[config.mk]
export PLATFORM = ihp-sg13g2
export DESIGN_NAME = settings_input_flat
export DESIGN_NICKNAME = d
export VERILOG_FILES = /design/src/rtl/settings_input_if.sv /design/src/rtl/settings_input.sv /design/src/flat_wrapper.sv
export SDC_FILE = /design/constraint.sdc
export NUM_CORES = 1
export LEC_CHECK = 0
export BUFFER_PORTS_ARGS = -buffer_cell sg13g2_buf_2
export CAP_MARGIN = 15
export CORE_AREA = 18 18 169 172
export CTS_CLUSTER_SIZE = 6
export DETAILED_ROUTE_END_ITERATION = 8
export DIE_AREA = 0 0 187 190
export SKIP_CTS_REPAIR_TIMING = 1
export SYNTH_ARGS = -nofsm -noshare
export SYNTH_HDL_FRONTEND = slang
export SYNTH_SLANG_ARGS = --single-unit
export TNS_END_PERCENT = 100
[constraint.sdc]
create_clock -name CLOCK -period 5 [get_ports CLOCK]
set_clock_uncertainty 0.2 [all_clocks]
set_input_delay 1 -clock CLOCK [delete_from_list [all_inputs] [get_ports CLOCK]]
set_output_delay 1 -clock CLOCK [all_outputs]
set_load 0.01 [all_outputs]
[src/rtl/settings_input_if.sv]
// Settings/game-status bundle between the button panel, the game logic
// and the settings block.
interface settings_input_if;
    logic       BTN_UP;
    logic       BTN_DOWN;
    logic       BTN_SEL;
    logic       BTN_START;
    logic       MOVE;
    logic       WIN;
    logic [3:0] COLOR_NUM;
    logic [4:0] SIZE;
    logic       sORc;
    logic       MODE;
    logic [7:0] TRIES;
    logic [7:0] TOTAL_TRIES;
    logic       WON;
    logic       LOST;

    modport master (
        output BTN_UP, BTN_DOWN, BTN_SEL, BTN_START, MOVE, WIN,
        input  COLOR_NUM, SIZE, sORc, MODE, TRIES, TOTAL_TRIES, WON, LOST
    );

    modport slave (
        input  BTN_UP, BTN_DOWN, BTN_SEL, BTN_START, MOVE, WIN,
        output COLOR_NUM, SIZE, sORc, MODE, TRIES, TOTAL_TRIES, WON, LOST
    );
endinterface

[src/rtl/settings_input.sv]
// Debounced button front end plus the setup/play/done game-settings FSM:
// board size and colour count are edited in setup, moves are counted in play.
module settings_input #(
    parameter int DEBOUNCE_CYCLES = 20,
    parameter int SIZE_MIN        = 2,
    parameter int SIZE_MAX        = 14,
    parameter int COLOR_MIN       = 3,
    parameter int COLOR_MAX       = 8
) (
    input  logic             CLOCK,
    input  logic             RESET,
    settings_input_if.slave  bus
);
    localparam int CW = $clog2(DEBOUNCE_CYCLES + 1);
    localparam logic [CW-1:0] CNT_LAST = CW'(DEBOUNCE_CYCLES - 1);
    localparam logic [4:0] SZ_MIN = 5'(SIZE_MIN);
    localparam logic [4:0] SZ_MAX = 5'(SIZE_MAX);
    localparam logic [3:0] CL_MIN = 4'(COLOR_MIN);
    localparam logic [3:0] CL_MAX = 4'(COLOR_MAX);

    typedef enum logic [1:0] {SETUP, PLAY, DONE} state_t;

    logic [3:0]    raw;
    logic [3:0]    sync1;
    logic [3:0]    sync2;
    logic [3:0]    lvl;
    logic [3:0]    lvl_q;
    logic [3:0]    press;
    logic [CW-1:0] cnt [4];

    // bit order: 0 = up, 1 = down, 2 = select, 3 = start
    assign raw = {bus.BTN_START, bus.BTN_SEL, bus.BTN_DOWN, bus.BTN_UP};
    assign press = lvl & ~lvl_q;

    always_ff @(posedge CLOCK or posedge RESET) begin
        if (RESET) begin
            sync1 <= '0;
            sync2 <= '0;
            lvl   <= '0;
            lvl_q <= '0;
            for (int i = 0; i < 4; i++) cnt[i] <= '0;
        end else begin
            sync1 <= raw;
            sync2 <= sync1;
            lvl_q <= lvl;
            for (int i = 0; i < 4; i++) begin
                if (sync2[i] != lvl[i]) begin
                    if (cnt[i] == CNT_LAST) begin
                        lvl[i] <= sync2[i];
                        cnt[i] <= '0;
                    end else begin
                        cnt[i] <= cnt[i] + 1'b1;
                    end
                end else begin
                    cnt[i] <= '0;
                end
            end
        end
    end

    state_t     state;
    logic       mode;
    logic       sorc;
    logic [4:0] size;
    logic [3:0] color;
    logic [7:0] tries;
    logic [7:0] total;
    logic       won;
    logic       lost;
    logic [7:0] tries_inc;
    logic [7:0] total_new;

    assign tries_inc = (tries >= 8'd99) ? tries : tries + 8'd1;
    assign total_new = {3'b000, size} + {3'b000, color, 1'b0};

    always_ff @(posedge CLOCK or posedge RESET) begin
        if (RESET) begin
            state <= SETUP;
            mode  <= 1'b0;
            sorc  <= 1'b1;
            size  <= 5'd10;
            color <= 4'd6;
            tries <= 8'd0;
            total <= 8'd0;
            won   <= 1'b0;
            lost  <= 1'b0;
        end else begin
            unique case (state)
                SETUP: begin
                    if (press[2]) sorc <= ~sorc;
                    if (press[0] ^ press[1]) begin
                        if (sorc) begin
                            if (press[0] && size < SZ_MAX) size <= size + 5'd1;
                            if (press[1] && size > SZ_MIN) size <= size - 5'd1;
                        end else begin
                            if (press[0] && color < CL_MAX) color <= color + 4'd1;
                            if (press[1] && color > CL_MIN) color <= color - 4'd1;
                        end
                    end
                    if (press[3]) begin
                        state <= PLAY;
                        mode  <= 1'b1;
                        total <= total_new;
                        tries <= 8'd0;
                        won   <= 1'b0;
                        lost  <= 1'b0;
                    end
                end
                PLAY: begin
                    if (bus.MOVE) tries <= tries_inc;
                    // a win on the final allowed move still counts as a win
                    if (bus.WIN) begin
                        state <= DONE;
                        won   <= 1'b1;
                    end else if (bus.MOVE && tries_inc == total) begin
                        state <= DONE;
                        lost  <= 1'b1;
                    end
                end
                DONE: begin
                    if (press[3]) begin
                        state <= SETUP;
                        mode  <= 1'b0;
                    end
                end
                default: state <= SETUP;
            endcase
        end
    end

    assign bus.MODE        = mode;
    assign bus.sORc        = sorc;
    assign bus.SIZE        = size;
    assign bus.COLOR_NUM   = color;
    assign bus.TRIES       = tries;
    assign bus.TOTAL_TRIES = total;
    assign bus.WON         = won;
    assign bus.LOST        = lost;
endmodule

[src/flat_wrapper.sv]
// flat-port wrapper written by rule: the top's interface ports become plain ports
module settings_input_flat 
#(
    parameter int DEBOUNCE_CYCLES = 20,
    parameter int SIZE_MIN        = 2,
    parameter int SIZE_MAX        = 14,
    parameter int COLOR_MIN       = 3,
    parameter int COLOR_MAX       = 8
)
  (CLOCK, RESET, bus_BTN_UP, bus_BTN_DOWN, bus_BTN_SEL, bus_BTN_START, bus_MOVE, bus_WIN, bus_COLOR_NUM, bus_SIZE, bus_sORc, bus_MODE, bus_TRIES, bus_TOTAL_TRIES, bus_WON, bus_LOST);
  settings_input_if bus_i ();
  input  logic CLOCK;
  input  logic RESET;
  input wire logic [$bits(bus_i.BTN_UP)-1:0] bus_BTN_UP;
  input wire logic [$bits(bus_i.BTN_DOWN)-1:0] bus_BTN_DOWN;
  input wire logic [$bits(bus_i.BTN_SEL)-1:0] bus_BTN_SEL;
  input wire logic [$bits(bus_i.BTN_START)-1:0] bus_BTN_START;
  input wire logic [$bits(bus_i.MOVE)-1:0] bus_MOVE;
  input wire logic [$bits(bus_i.WIN)-1:0] bus_WIN;
  output wire logic [$bits(bus_i.COLOR_NUM)-1:0] bus_COLOR_NUM;
  output wire logic [$bits(bus_i.SIZE)-1:0] bus_SIZE;
  output wire logic [$bits(bus_i.sORc)-1:0] bus_sORc;
  output wire logic [$bits(bus_i.MODE)-1:0] bus_MODE;
  output wire logic [$bits(bus_i.TRIES)-1:0] bus_TRIES;
  output wire logic [$bits(bus_i.TOTAL_TRIES)-1:0] bus_TOTAL_TRIES;
  output wire logic [$bits(bus_i.WON)-1:0] bus_WON;
  output wire logic [$bits(bus_i.LOST)-1:0] bus_LOST;
  assign bus_i.BTN_UP = bus_BTN_UP;
  assign bus_i.BTN_DOWN = bus_BTN_DOWN;
  assign bus_i.BTN_SEL = bus_BTN_SEL;
  assign bus_i.BTN_START = bus_BTN_START;
  assign bus_i.MOVE = bus_MOVE;
  assign bus_i.WIN = bus_WIN;
  assign bus_COLOR_NUM = bus_i.COLOR_NUM;
  assign bus_SIZE = bus_i.SIZE;
  assign bus_sORc = bus_i.sORc;
  assign bus_MODE = bus_i.MODE;
  assign bus_TRIES = bus_i.TRIES;
  assign bus_TOTAL_TRIES = bus_i.TOTAL_TRIES;
  assign bus_WON = bus_i.WON;
  assign bus_LOST = bus_i.LOST;
  settings_input #(.DEBOUNCE_CYCLES(DEBOUNCE_CYCLES), .SIZE_MIN(SIZE_MIN), .SIZE_MAX(SIZE_MAX), .COLOR_MIN(COLOR_MIN), .COLOR_MAX(COLOR_MAX)) u_core (.CLOCK(CLOCK), .RESET(RESET), .bus(bus_i));
endmodule
; ---- Word-level counts from Yosys, hierarchy flattened
; Index checks and enable logic that the tools add are counted.
; W data, S select, Z words.
[totals]
reg_bits = 67
inputBits = 8
[classes]
n_reduce_logical = 23
muxes = 29
bitwise = 4
magnitude_cmp = 5
eq_ne = 18
n_addsub = 10
[op_table]
columns = operator, count
row1 = $mux W5, 10
row2 = $add A5 B1 Y5 const B, 5
row3 = $mux W8, 3
row4 = $eq A5 B5 Y1 const B, 4
row5 = $pmux W8 S2, 1
row6 = $reduce_and A2 Y1, 6
row7 = $reduce_and A3 Y1, 4
row8 = $reduce_and A4 Y1, 3
row9 = $add A8 B1 Y8 const B, 1
row10 = $eq A8 B8 Y1, 1
row11 = $ge A8 B7 Y1 const B, 1
row12 = $mux W2, 4
row13 = $mux W4, 2
row14 = $reduce_bool A2 Y1, 4
row15 = $add A5 B5 Y6, 1
row16 = $ne A2 B1 Y1 const B, 3
row17 = $ne A2 B2 Y1 const B, 3
row18 = $pmux W1 S2, 3
row19 = $pmux W2 S3, 1
row20 = $gt A5 B2 Y1 const B, 1
row21 = $logic_and A1 B1 Y1, 5
row22 = $lt A5 B4 Y1 const B, 1
row23 = $mux W1, 5
row24 = $sub A5 B1 Y5 const B, 1
row25 = 13 further kinds, 16

; ---- Depth between registers and ports, before layout
; Gate-level depths: netlist of run 1.
[depth]
word_depth = 7
depth_mapped = 7
depth_no_buf = 6

; ---- Least setup slack after synthesis of run 1
; Ideal clock, no wire load.
[synth_timing]
path_kind = input-to-reg
from = in bus_MOVE
to = reg u_core.state[1]
setup_ns = 0.138
path_stages = 4
t_arrival_ns = 1.464
path_slack_ns = 3.198
path_cell_list = nand2_1 -> nor4_2 -> nand4_1 -> a221oi_1
[synth_via]
elab_chain_len = 3
[synth_rtl]
columns = element, line_no
row1 = "start, declared", flat_wrapper.sv:18  ; input wire logic [$bits(bus_i.MOVE)-1:0] bus_MOVE;
row2 = $logic_and A1 B1 Y1, settings_input.sv:115  ; end else if (bus.MOVE && tries_inc == total) begin
row3 = $ne A3 B2 Y1 (no line), -
row4 = $reduce_and A3 Y1 (no line), -
row5 = "end signal, assigned", settings_input.sv:113  ; state <= DONE;
row6 = "end signal, assigned", settings_input.sv:116  ; state <= DONE;
row7 = "end signal, assigned", settings_input.sv:122  ; state <= SETUP;
row8 = "end, declared", settings_input.sv:61  ; state_t state;
; No other way between the ends.
; A chain may end at the register's enable or synchronous reset.

==> flow_summary.toml, run 1 <==
[synth]
synth.largest_area_cell = "dfrbpq_1"
postSynthCellCount = 340
synth_flop_cell = "dfrbpq_1"
synth_area_sq_um = 5820
synth_top_area_frac = 0.548
synth-seq-cells = 65
ys_warn_count = 1
syn_area_per_cell_sq_um = 17.1
ys_seq_area_frac = 0.548
synth_area_leaders = "dfrbpq_1, xnor2_1, o21ai_1"
synth.distinct_cells = 31

[timing]
setup_viol = 0
setup_slack_ps = 3010
min_period_ps = 1990
rsz0062_at_grt = "false"
max_slew_margin = 0.885
fin_tns_setup_ps = 0
worstMarginPinSlew_ps = 289
fin_crit_sh = 0.398
whs_ps = -8.14
drv_fanout = 1
finalHoldViolations = 2
max_freq_ghz = 0.503
drv_slew = 0

[global_route]
grt-ovfl-total = 0
grt_pass1_wl_microns = 15800
grt_pass1_vias = 2581
grt_max_degree = 17
grt_use_total = 0.0391
antenna_found_initial = 0

[cells_and_area]
drive_gt1_frac = 0.136
nets = 413
antenna_cells = 0
syn2layout_area_growth_pct = 21.1
utilization = 0.309
layout_common_cells = "dfrbpq_1, nor2_1, inv_1"
final_common_cell = "dfrbpq_1"

[clock_tree]
cts_tree = "built"
worstSkewPairLatency_ps = 300
clk_path_buf_depth = 2
cts_max_level = 4
clkSlewWorstSetupHoldPaths_ps = 30
cts_sinks = 65
cts_made_buffers = 17
root_buffer = "buf_8"

[place]
dp_hpwl_microns = 7430
portBuffers = 34
pre_cts_slack_ps = 2670
gp_congestion = 0.470

[drt]
postRouteAntennaNets = 0
vias_per_cell = 6.03
detail_route.wl_per_cell_microns = 23.4
drt_pass1_iterations = 4
num_vias = 2519
drt_wl_total_microns = 9780
drtIter0Drc = 112
route.detailed.drc = 0

[run_status]
violations = "negative hold slack, max-fanout violations"
status = "finished with violations"

[pwr]
powerDensity_nw_per_um2 = 201
ir_drop_mv = 1.58
leakage_nw = 1030

[worst_setup_path]
critPathLaunchType = "input port"
crit_path_end_kind = "asynchronous set/reset pin"
cp.arrival_ps = 1900
crit_required_ps = 4910
worstPathMaxFanout = 8
critPathKind = "in -> async"

[die]
tapCellCount = 0
start_util = 0.255
dieArea_sq_um = 35500
io_pins = 37
die_y_microns = 190
rows = 40
core_area_sq_um = 22800
die_x_microns = 187

[min_path]
hold_path_class = "reg -> reg"

[flow_run]
cap_violations = 0
[routing by layer]
layer,share of wire,wire [microns],global-route usage
Metal3,0.45,4430,0.0661
Metal5,0,0,0
Metal2,0.54,5250,0.0928
Metal4,0.010,102,0
[registers in the layout (all words and copies together) (netlist names)]
register	count
u_core.cnt	20
u_core.bus.TRIES	8
u_core.bus.TOTAL_TRIES	6
u_core.bus.SIZE	5
u_core.bus.COLOR_NUM	4
u_core.lvl	4
u_core.lvl_q	4
u_core.sync1	4
u_core.sync2	4
u_core.state	2
u_core.bus.LOST	1
u_core.bus.MODE	1
u_core.bus.WON	1
u_core.bus.sORc	1
[critical path: stages]
cell	delay (ps)
buf_2	60
inv_1	80
buf_1	160
buf_1	170
buf_1	190
buf_1	250
[cells in the mapped netlist (2+ instances only)]
cell       n
inv_1     23
a221oi_1   3
and2_1     4
dfrbpq_1  65
and3_1     2
nand4_1    5
nor3_1    16
xnor2_1   28
nand3_1    8
xor2_1     4
nand2b_1  15
nor2b_1   13
o21ai_1   35
a22oi_1    3
nor2_1    41
nor4_1     5
nand3b_1   2
a21oi_1   22
buf_1      7
nand2_1   21
mux2_1     6
a21o_1     3
[per-stage QoR]
stage               cell area [sq um]  power [mW]  hold WS [ps]  std cells
floorplan                        5820       0.736         -16.4        341
global placement                 6180       0.742         -14.1        384
detailed placement               6180       0.743         -15.8        384
CTS                              7010        1.43         -8.10        416
global route                     7040        1.46         0.815        418
finish                           7040        1.42         -8.14        418
[final cells by class]
cell class	count	area, sq um
fill	1487	15700
sequential	65	3180
multi-input combinational	243	2420
clock buffer	17	749
timing repair buffer	53	464
inverter	23	125
clock inverter	15	81.6
tie	2	14.5
[logic make-up (layout without fill, tap and decap cells)]
family	after synthesis	count (layout)	synth area share
AND/OR/NAND/NOR	138	138	0.206
AO/OA/AOI/OAI	66	66	0.109
flip-flops	65	65	0.548
XOR/XNOR	32	32	0.0799
buffers and inverters	31	108	0.0343
multiplexers	7	7	0.0222
other	1	2	0.00125
[path summary, 6_finish.rpt]
path	start	slack [ps]	to	depth (start not counted)
hold / removal	u_core.sync1[1]$_DFF_PP0_	-8	u_core.sync2[1]$_DFF_PP0_	0
setup / recovery	RESET	3010	u_core.bus.SIZE[0]$_DFFE_PP0P_	6
min in group asynchronous	RESET	770	u_core.cnt[11]$_DFF_PP0_	2
setup reg to reg	u_core.bus.TRIES[0]$_DFFE_PP0P_	3290	u_core.state[1]$_DFFE_PP0P_	7
max in group CLOCK	u_core.bus.TRIES[0]$_DFFE_PP0P_	3020	bus_TRIES[0]	2
hold reg to reg	u_core.sync1[1]$_DFF_PP0_	-8	u_core.sync2[1]$_DFF_PP0_	0
[power breakdown]
group / total [mW] / internal (mW) / switching [mW]
Sequential: 0.717 / 0.711 / 0.00548
Combinational: 0.0208 / 0.00789 / 0.0129
Clock: 0.681 / 0.487 / 0.193
Total: 1.42 / 1.21 / 0.211
Power figures use the tool's default switching activity.
==> run 2: changes to the inputs <==
==> constraint.sdc (replaced) <==
create_clock -name CLOCK -period 1.8 [get_ports CLOCK]
set_clock_uncertainty 0.2 [all_clocks]
set_input_delay 0.36 -clock CLOCK [delete_from_list [all_inputs] [get_ports CLOCK]]
set_output_delay 0.36 -clock CLOCK [all_outputs]
set_load 0.01 [all_outputs]
==> flow_summary.toml, run 2 (synthesis results as in run 1) <==
[worst_setup_path]
worstPathMaxFanout = 8
r2r_start = "u_core.bus.TRIES[4]$_DFFE_PP0P_"
crit_end = "u_core.state[1]$_DFFE_PP0P_"
critPathLaunchType = "flop"
crit_path_end_kind = "flop"
crit_required_ps = 1750
reg2reg_depth = 6
r2r-end = "u_core.state[1]$_DFFE_PP0P_"
critPathKind = "reg -> reg"
cp.arrival_ps = 1610
reg2reg_setup_slack_ps = 150
crit_start = "u_core.bus.TRIES[4]$_DFFE_PP0P_"

[cells_and_area]
utilization = 0.314
syn2layout_area_growth_pct = 23.2
fillers = 1482
drive_gt1_frac = 0.140
layout_common_cells = "dfrbpq_1, nor2_1, inv_1"
antenna_cells = 0
largest_reg_flops = 20
nets = 423
multi_input_area_sq_um = 2420
final_common_cell = "dfrbpq_1"
max_flop_register = "u_core.cnt"
seq_area_sq_um = 3180

[timing]
fin_tns_setup_ps = 0
finalHoldViolations = 2
setup_viol = 0
min_period_ps = 1650
worstMarginPinSlew_ps = 310
whs_ps = -9.17
max_freq_ghz = 0.604
rsz0062_at_grt = "false"
max_slew_margin = 0.877
fin_crit_sh = 0.919
drv_slew = 0
drv_fanout = 1
setup_slack_ps = 145

[drt]
route.detailed.drc = 0
detail_route.wl_per_cell_microns = 23.6
drt_wl_total_microns = 10100
drtIter0Drc = 206
postRouteAntennaNets = 0
num_vias = 2603
vias_per_cell = 6.08
drt_pass1_iterations = 4

[min_path]
min_path_cells = 0
hold_path_class = "reg -> reg"

[place]
portBuffers = 34
pre_cts_slack_ps = 165
dp_hpwl_microns = 7600
gp_congestion = 0.475

[run_status]
violations = "negative hold slack, max-fanout violations"
status = "finished with violations"

[global_route]
grt_max_degree = 17
grt-ovfl-total = 0
grt_pass1_vias = 2543
antenna_found_initial = 0
grt_use_total = 0.0408
grt_pass1_wl_microns = 16200

[die]
die_y_microns = 190
io_pins = 37
tapCellCount = 0
core_area_sq_um = 22800
rows = 40
die_x_microns = 187
start_util = 0.255
dieArea_sq_um = 35500

[pwr]
leakage_nw = 1020
powerDensity_nw_per_um2 = 552
total_power_mw = 3.96
ir_drop_mv = 9.37

[clock_tree]
clk_path_buf_depth = 2
cts_sinks = 65
clkSlewWorstSetupHoldPaths_ps = 30
cts_max_level = 4
worstSkewPairLatency_ps = 300
cts_made_buffers = 17
cts_tree = "built"
root_buffer = "buf_8"

[flow_run]
cap_violations = 0
## run 2: changes by cell type in the layout (fill, tap and decap cells not counted)
cell / change
buf_1: +4
dlygate4sd3_1: +4
buf_2: +1
buf_4: +1
inv_1: -1
inv_2: +1
## run 2: per-stage QoR
stage	hold slack, ps	std cells	instance area (sq um)
floorplan	-16.4	341	5820
global placement	-15.6	390	6230
detailed placement	-15.8	390	6230
CTS	-66.1	422	7070
global route	-5.52	428	7160
finish	-9.17	428	7160
## run 2: metal layers
metal / GRT usage / wire [microns]
Metal2: 0.0995 / 5260
Metal3: 0.0649 / 4470
Metal4: 0.00209 / 370
Metal5: 0 / 0
## run 2: worst min path at each step
| stage | startpoint | end | slack, ps |
|---|---|---|---|
| 3_3_place_gp | u_core.sync1[0]$_DFF_PP0_ | u_core.sync2[0]$_DFF_PP0_ | -20 |
| 2_1_floorplan | u_core.sync1[0]$_DFF_PP0_ | u_core.sync2[0]$_DFF_PP0_ | -20 |
| 4_1_cts | bus_BTN_SEL | u_core.sync1[2]$_DFF_PP0_ | -70 |
| 3_5_place_dp | u_core.sync1[0]$_DFF_PP0_ | u_core.sync2[0]$_DFF_PP0_ | -20 |
| 6_report | u_core.sync1[0]$_DFF_PP0_ | u_core.sync2[0]$_DFF_PP0_ | -9 |
| 5_1_grt | u_core.sync1[0]$_DFF_PP0_ | u_core.sync2[0]$_DFF_PP0_ | -6 |
## run 2: critical path: stages, from the launching register on
cell and delay (ps):
dfrbpq_1 280, xnor2_1 160, mux2_1 190, mux2_1 120, nor4_2 140, nand4_1 240, a221oi_1 170
## run 2: where the power goes
group	internal (mW)	switching, mW
combinational	0.0292	0.0373
sequential	1.98	0.0150
clock	1.35	0.547
total	3.36	0.599
## run 2: cell type report
class / count / share of cell area
inverter: 23 / 0.0177
clock buffer: 17 / 0.105
multi-input combinational: 243 / 0.338
timing repair buffer: 63 / 0.0813
tie: 2 / 0.00203
clock inverter: 15 / 0.0114
sequential: 65 / 0.445
==> run 3: changes to the inputs <==
--- a/config.mk
+++ b/config.mk
@@ -7,10 +7,12 @@
 export LEC_CHECK = 0
 export BUFFER_PORTS_ARGS = -buffer_cell sg13g2_buf_2
 export CAP_MARGIN = 15
-export CORE_AREA = 18 18 169 172
+export CORE_AREA = 18 18 172 99
 export CTS_CLUSTER_SIZE = 6
 export DETAILED_ROUTE_END_ITERATION = 8
-export DIE_AREA = 0 0 187 190
+export DIE_AREA = 0 0 190 117
+export PLACE_DENSITY = 0.73
+export SETUP_SLACK_MARGIN = 0.5
 export SKIP_CTS_REPAIR_TIMING = 1
 export SYNTH_ARGS = -nofsm -noshare
 export SYNTH_HDL_FRONTEND = slang
==> flow_summary.toml, run 3 (synthesis results as in run 1) <==
[timing]
rsz0062_at_grt = "true"
fin_crit_sh = 0.838
setup_slack_ps = 292
whs_ps = -5.24
finalHoldViolations = 1
drv_slew = 0
drv_fanout = 1
setup_viol = 0
max_freq_ghz = 0.663
min_period_ps = 1510
fin_tns_setup_ps = 0
max_slew_margin = 0.896
worstMarginPinSlew_ps = 260

[drt]
postRouteAntennaNets = 0
vias_per_cell = 5.79
drt_pass1_iterations = 4
drt_wl_total_microns = 10200
route.detailed.drc = 0
detail_route.wl_per_cell_microns = 22.6
drtIter0Drc = 183
num_vias = 2611

[worst_setup_path]
critPathLaunchType = "flop"
cp.buffers_inverters = 1
crit_required_ps = 1760
crit_slowest_cell = "dfrbpq_2"
max_stage_delay_ps = 230
cpLargestDelayFamily = "multiplexers"
cp_common_cell = "mux2_1"
cp_cell_sequence = "xnor2_1, mux2_1, mux2_1, nor4_2, nand4_1, buf_2, a221oi_1"
critPathKind = "reg -> reg"
crit_path_end_kind = "flop"
worstPathMaxFanout = 7
cp.arrival_ps = 1460

[cells_and_area]
max_flop_register = "u_core.cnt"
nets = 446
largest_reg_flops = 20
syn2layout_area_growth_pct = 28.5
utilization = 0.613
fillers = 597
drive_gt1_frac = 0.228
layout_common_cells = "dfrbpq_1, buf_2, nor2_1"
postLayoutCellArea_sq_um = 7480
antenna_cells = 0
finalNonFillerCells = 451
final_common_cell = "dfrbpq_1"

[global_route]
grt_pass1_wl_microns = 15500
grt_max_degree = 17
antenna_found_initial = 0
grt_pass1_vias = 2544
grt_use_total = 0.0616
grt-ovfl-total = 0

[pwr]
p_sw_frac = 0.151
ir_drop_mv = 11.5
leakage_nw = 352
p_int_mw = 3.36
switchingPower_mw = 0.597
powerDensity_nw_per_um2 = 529
total_power_mw = 3.96
comb_power_share = 0.017
pwr-share-seq = 0.504
p_clk_frac = 0.479

[run_status]
status = "finished with violations"
violations = "negative hold slack, max-fanout violations"

[die]
die_x_microns = 190
start_util = 0.477
core_area_sq_um = 12200
tapCellCount = 0
io_pins = 37
die_y_microns = 117
dieArea_sq_um = 22200
rows = 21

[clock_tree]
cts_sinks = 65
cts_max_level = 4
clkSlewWorstSetupHoldPaths_ps = 30
cts_tree = "built"
cts_made_buffers = 17
clk_path_buf_depth = 2
worstSkewPairLatency_ps = 290
root_buffer = "buf_8"

[flow_run]
cap_violations = 0

[place]
placed_area_sq_um = 6240
pre_cts_slack_ps = 188
dp_hpwl_microns = 7080
portBuffers = 34
gp_congestion = 0.461
dpl.cell_count = 389

[min_path]
hold_path_class = "reg -> reg"
[run 3: cell types whose count changed in the layout (fill, tap and decap cells not counted), sizes merged]
| cell | change |
|---|---|
| buf | +23 |
[run 3: cell type report]
cell class                      instances  area [sq um]  area share
Sequential cell                        65          3210       0.430
Multi-Input combinational cell        243          2500       0.334
Timing Repair Buffer                   86           784       0.105
Clock buffer                           17           749       0.100
Inverter                               23           136      0.0182
Clock inverter                         15          81.6      0.0109
Tie cell                                2          14.5     0.00194
[run 3: worst paths after layout]
| check | start | endpoint | slack [ps] | depth (start not counted) |
|---|---|---|---|---|
| min | u_core.sync1[3]$_DFF_PP0_ | u_core.sync2[3]$_DFF_PP0_ | -5 | 0 |
| max | u_core.bus.TRIES[4]$_DFFE_PP0P_ | u_core.state[1]$_DFFE_PP0P_ | 290 | 7 |
| max reg2reg | u_core.bus.TRIES[4]$_DFFE_PP0P_ | u_core.state[1]$_DFFE_PP0P_ | 290 | 7 |
| min in group asynchronous | RESET | u_core.cnt[1]$_DFF_PP0_ | 200 | 3 |
| max in group asynchronous | RESET | u_core.bus.TRIES[7]$_DFFE_PP0P_ | 900 | 4 |
| min reg2reg | u_core.sync1[3]$_DFF_PP0_ | u_core.sync2[3]$_DFF_PP0_ | -5 | 0 |
[run 3: layer usage]
layer / GRT usage / vias up / wire length, microns
Metal3: 0.106 / 50 / 4630
Metal1: - / 1402 / -
Metal5: 0 / - / 0
Metal2: 0.144 / 1159 / 5360
Metal4: 0.000407 / 0 / 200
[run 3: power groups by stage]
| stage | Clock, mW | Sequential, mW | Combinational, mW |
|---|---|---|---|
| finish | 1.90 | 1.99 | 0.0684 |
| global route | 2.00 | 1.99 | 0.0773 |
| CTS | 1.92 | 1.99 | 0.0610 |
| detailed placement | 0 | 2.01 | 0.0598 |
| global placement | 0 | 2.01 | 0.0584 |
| floorplan | 0 | 2.00 | 0.0375 |
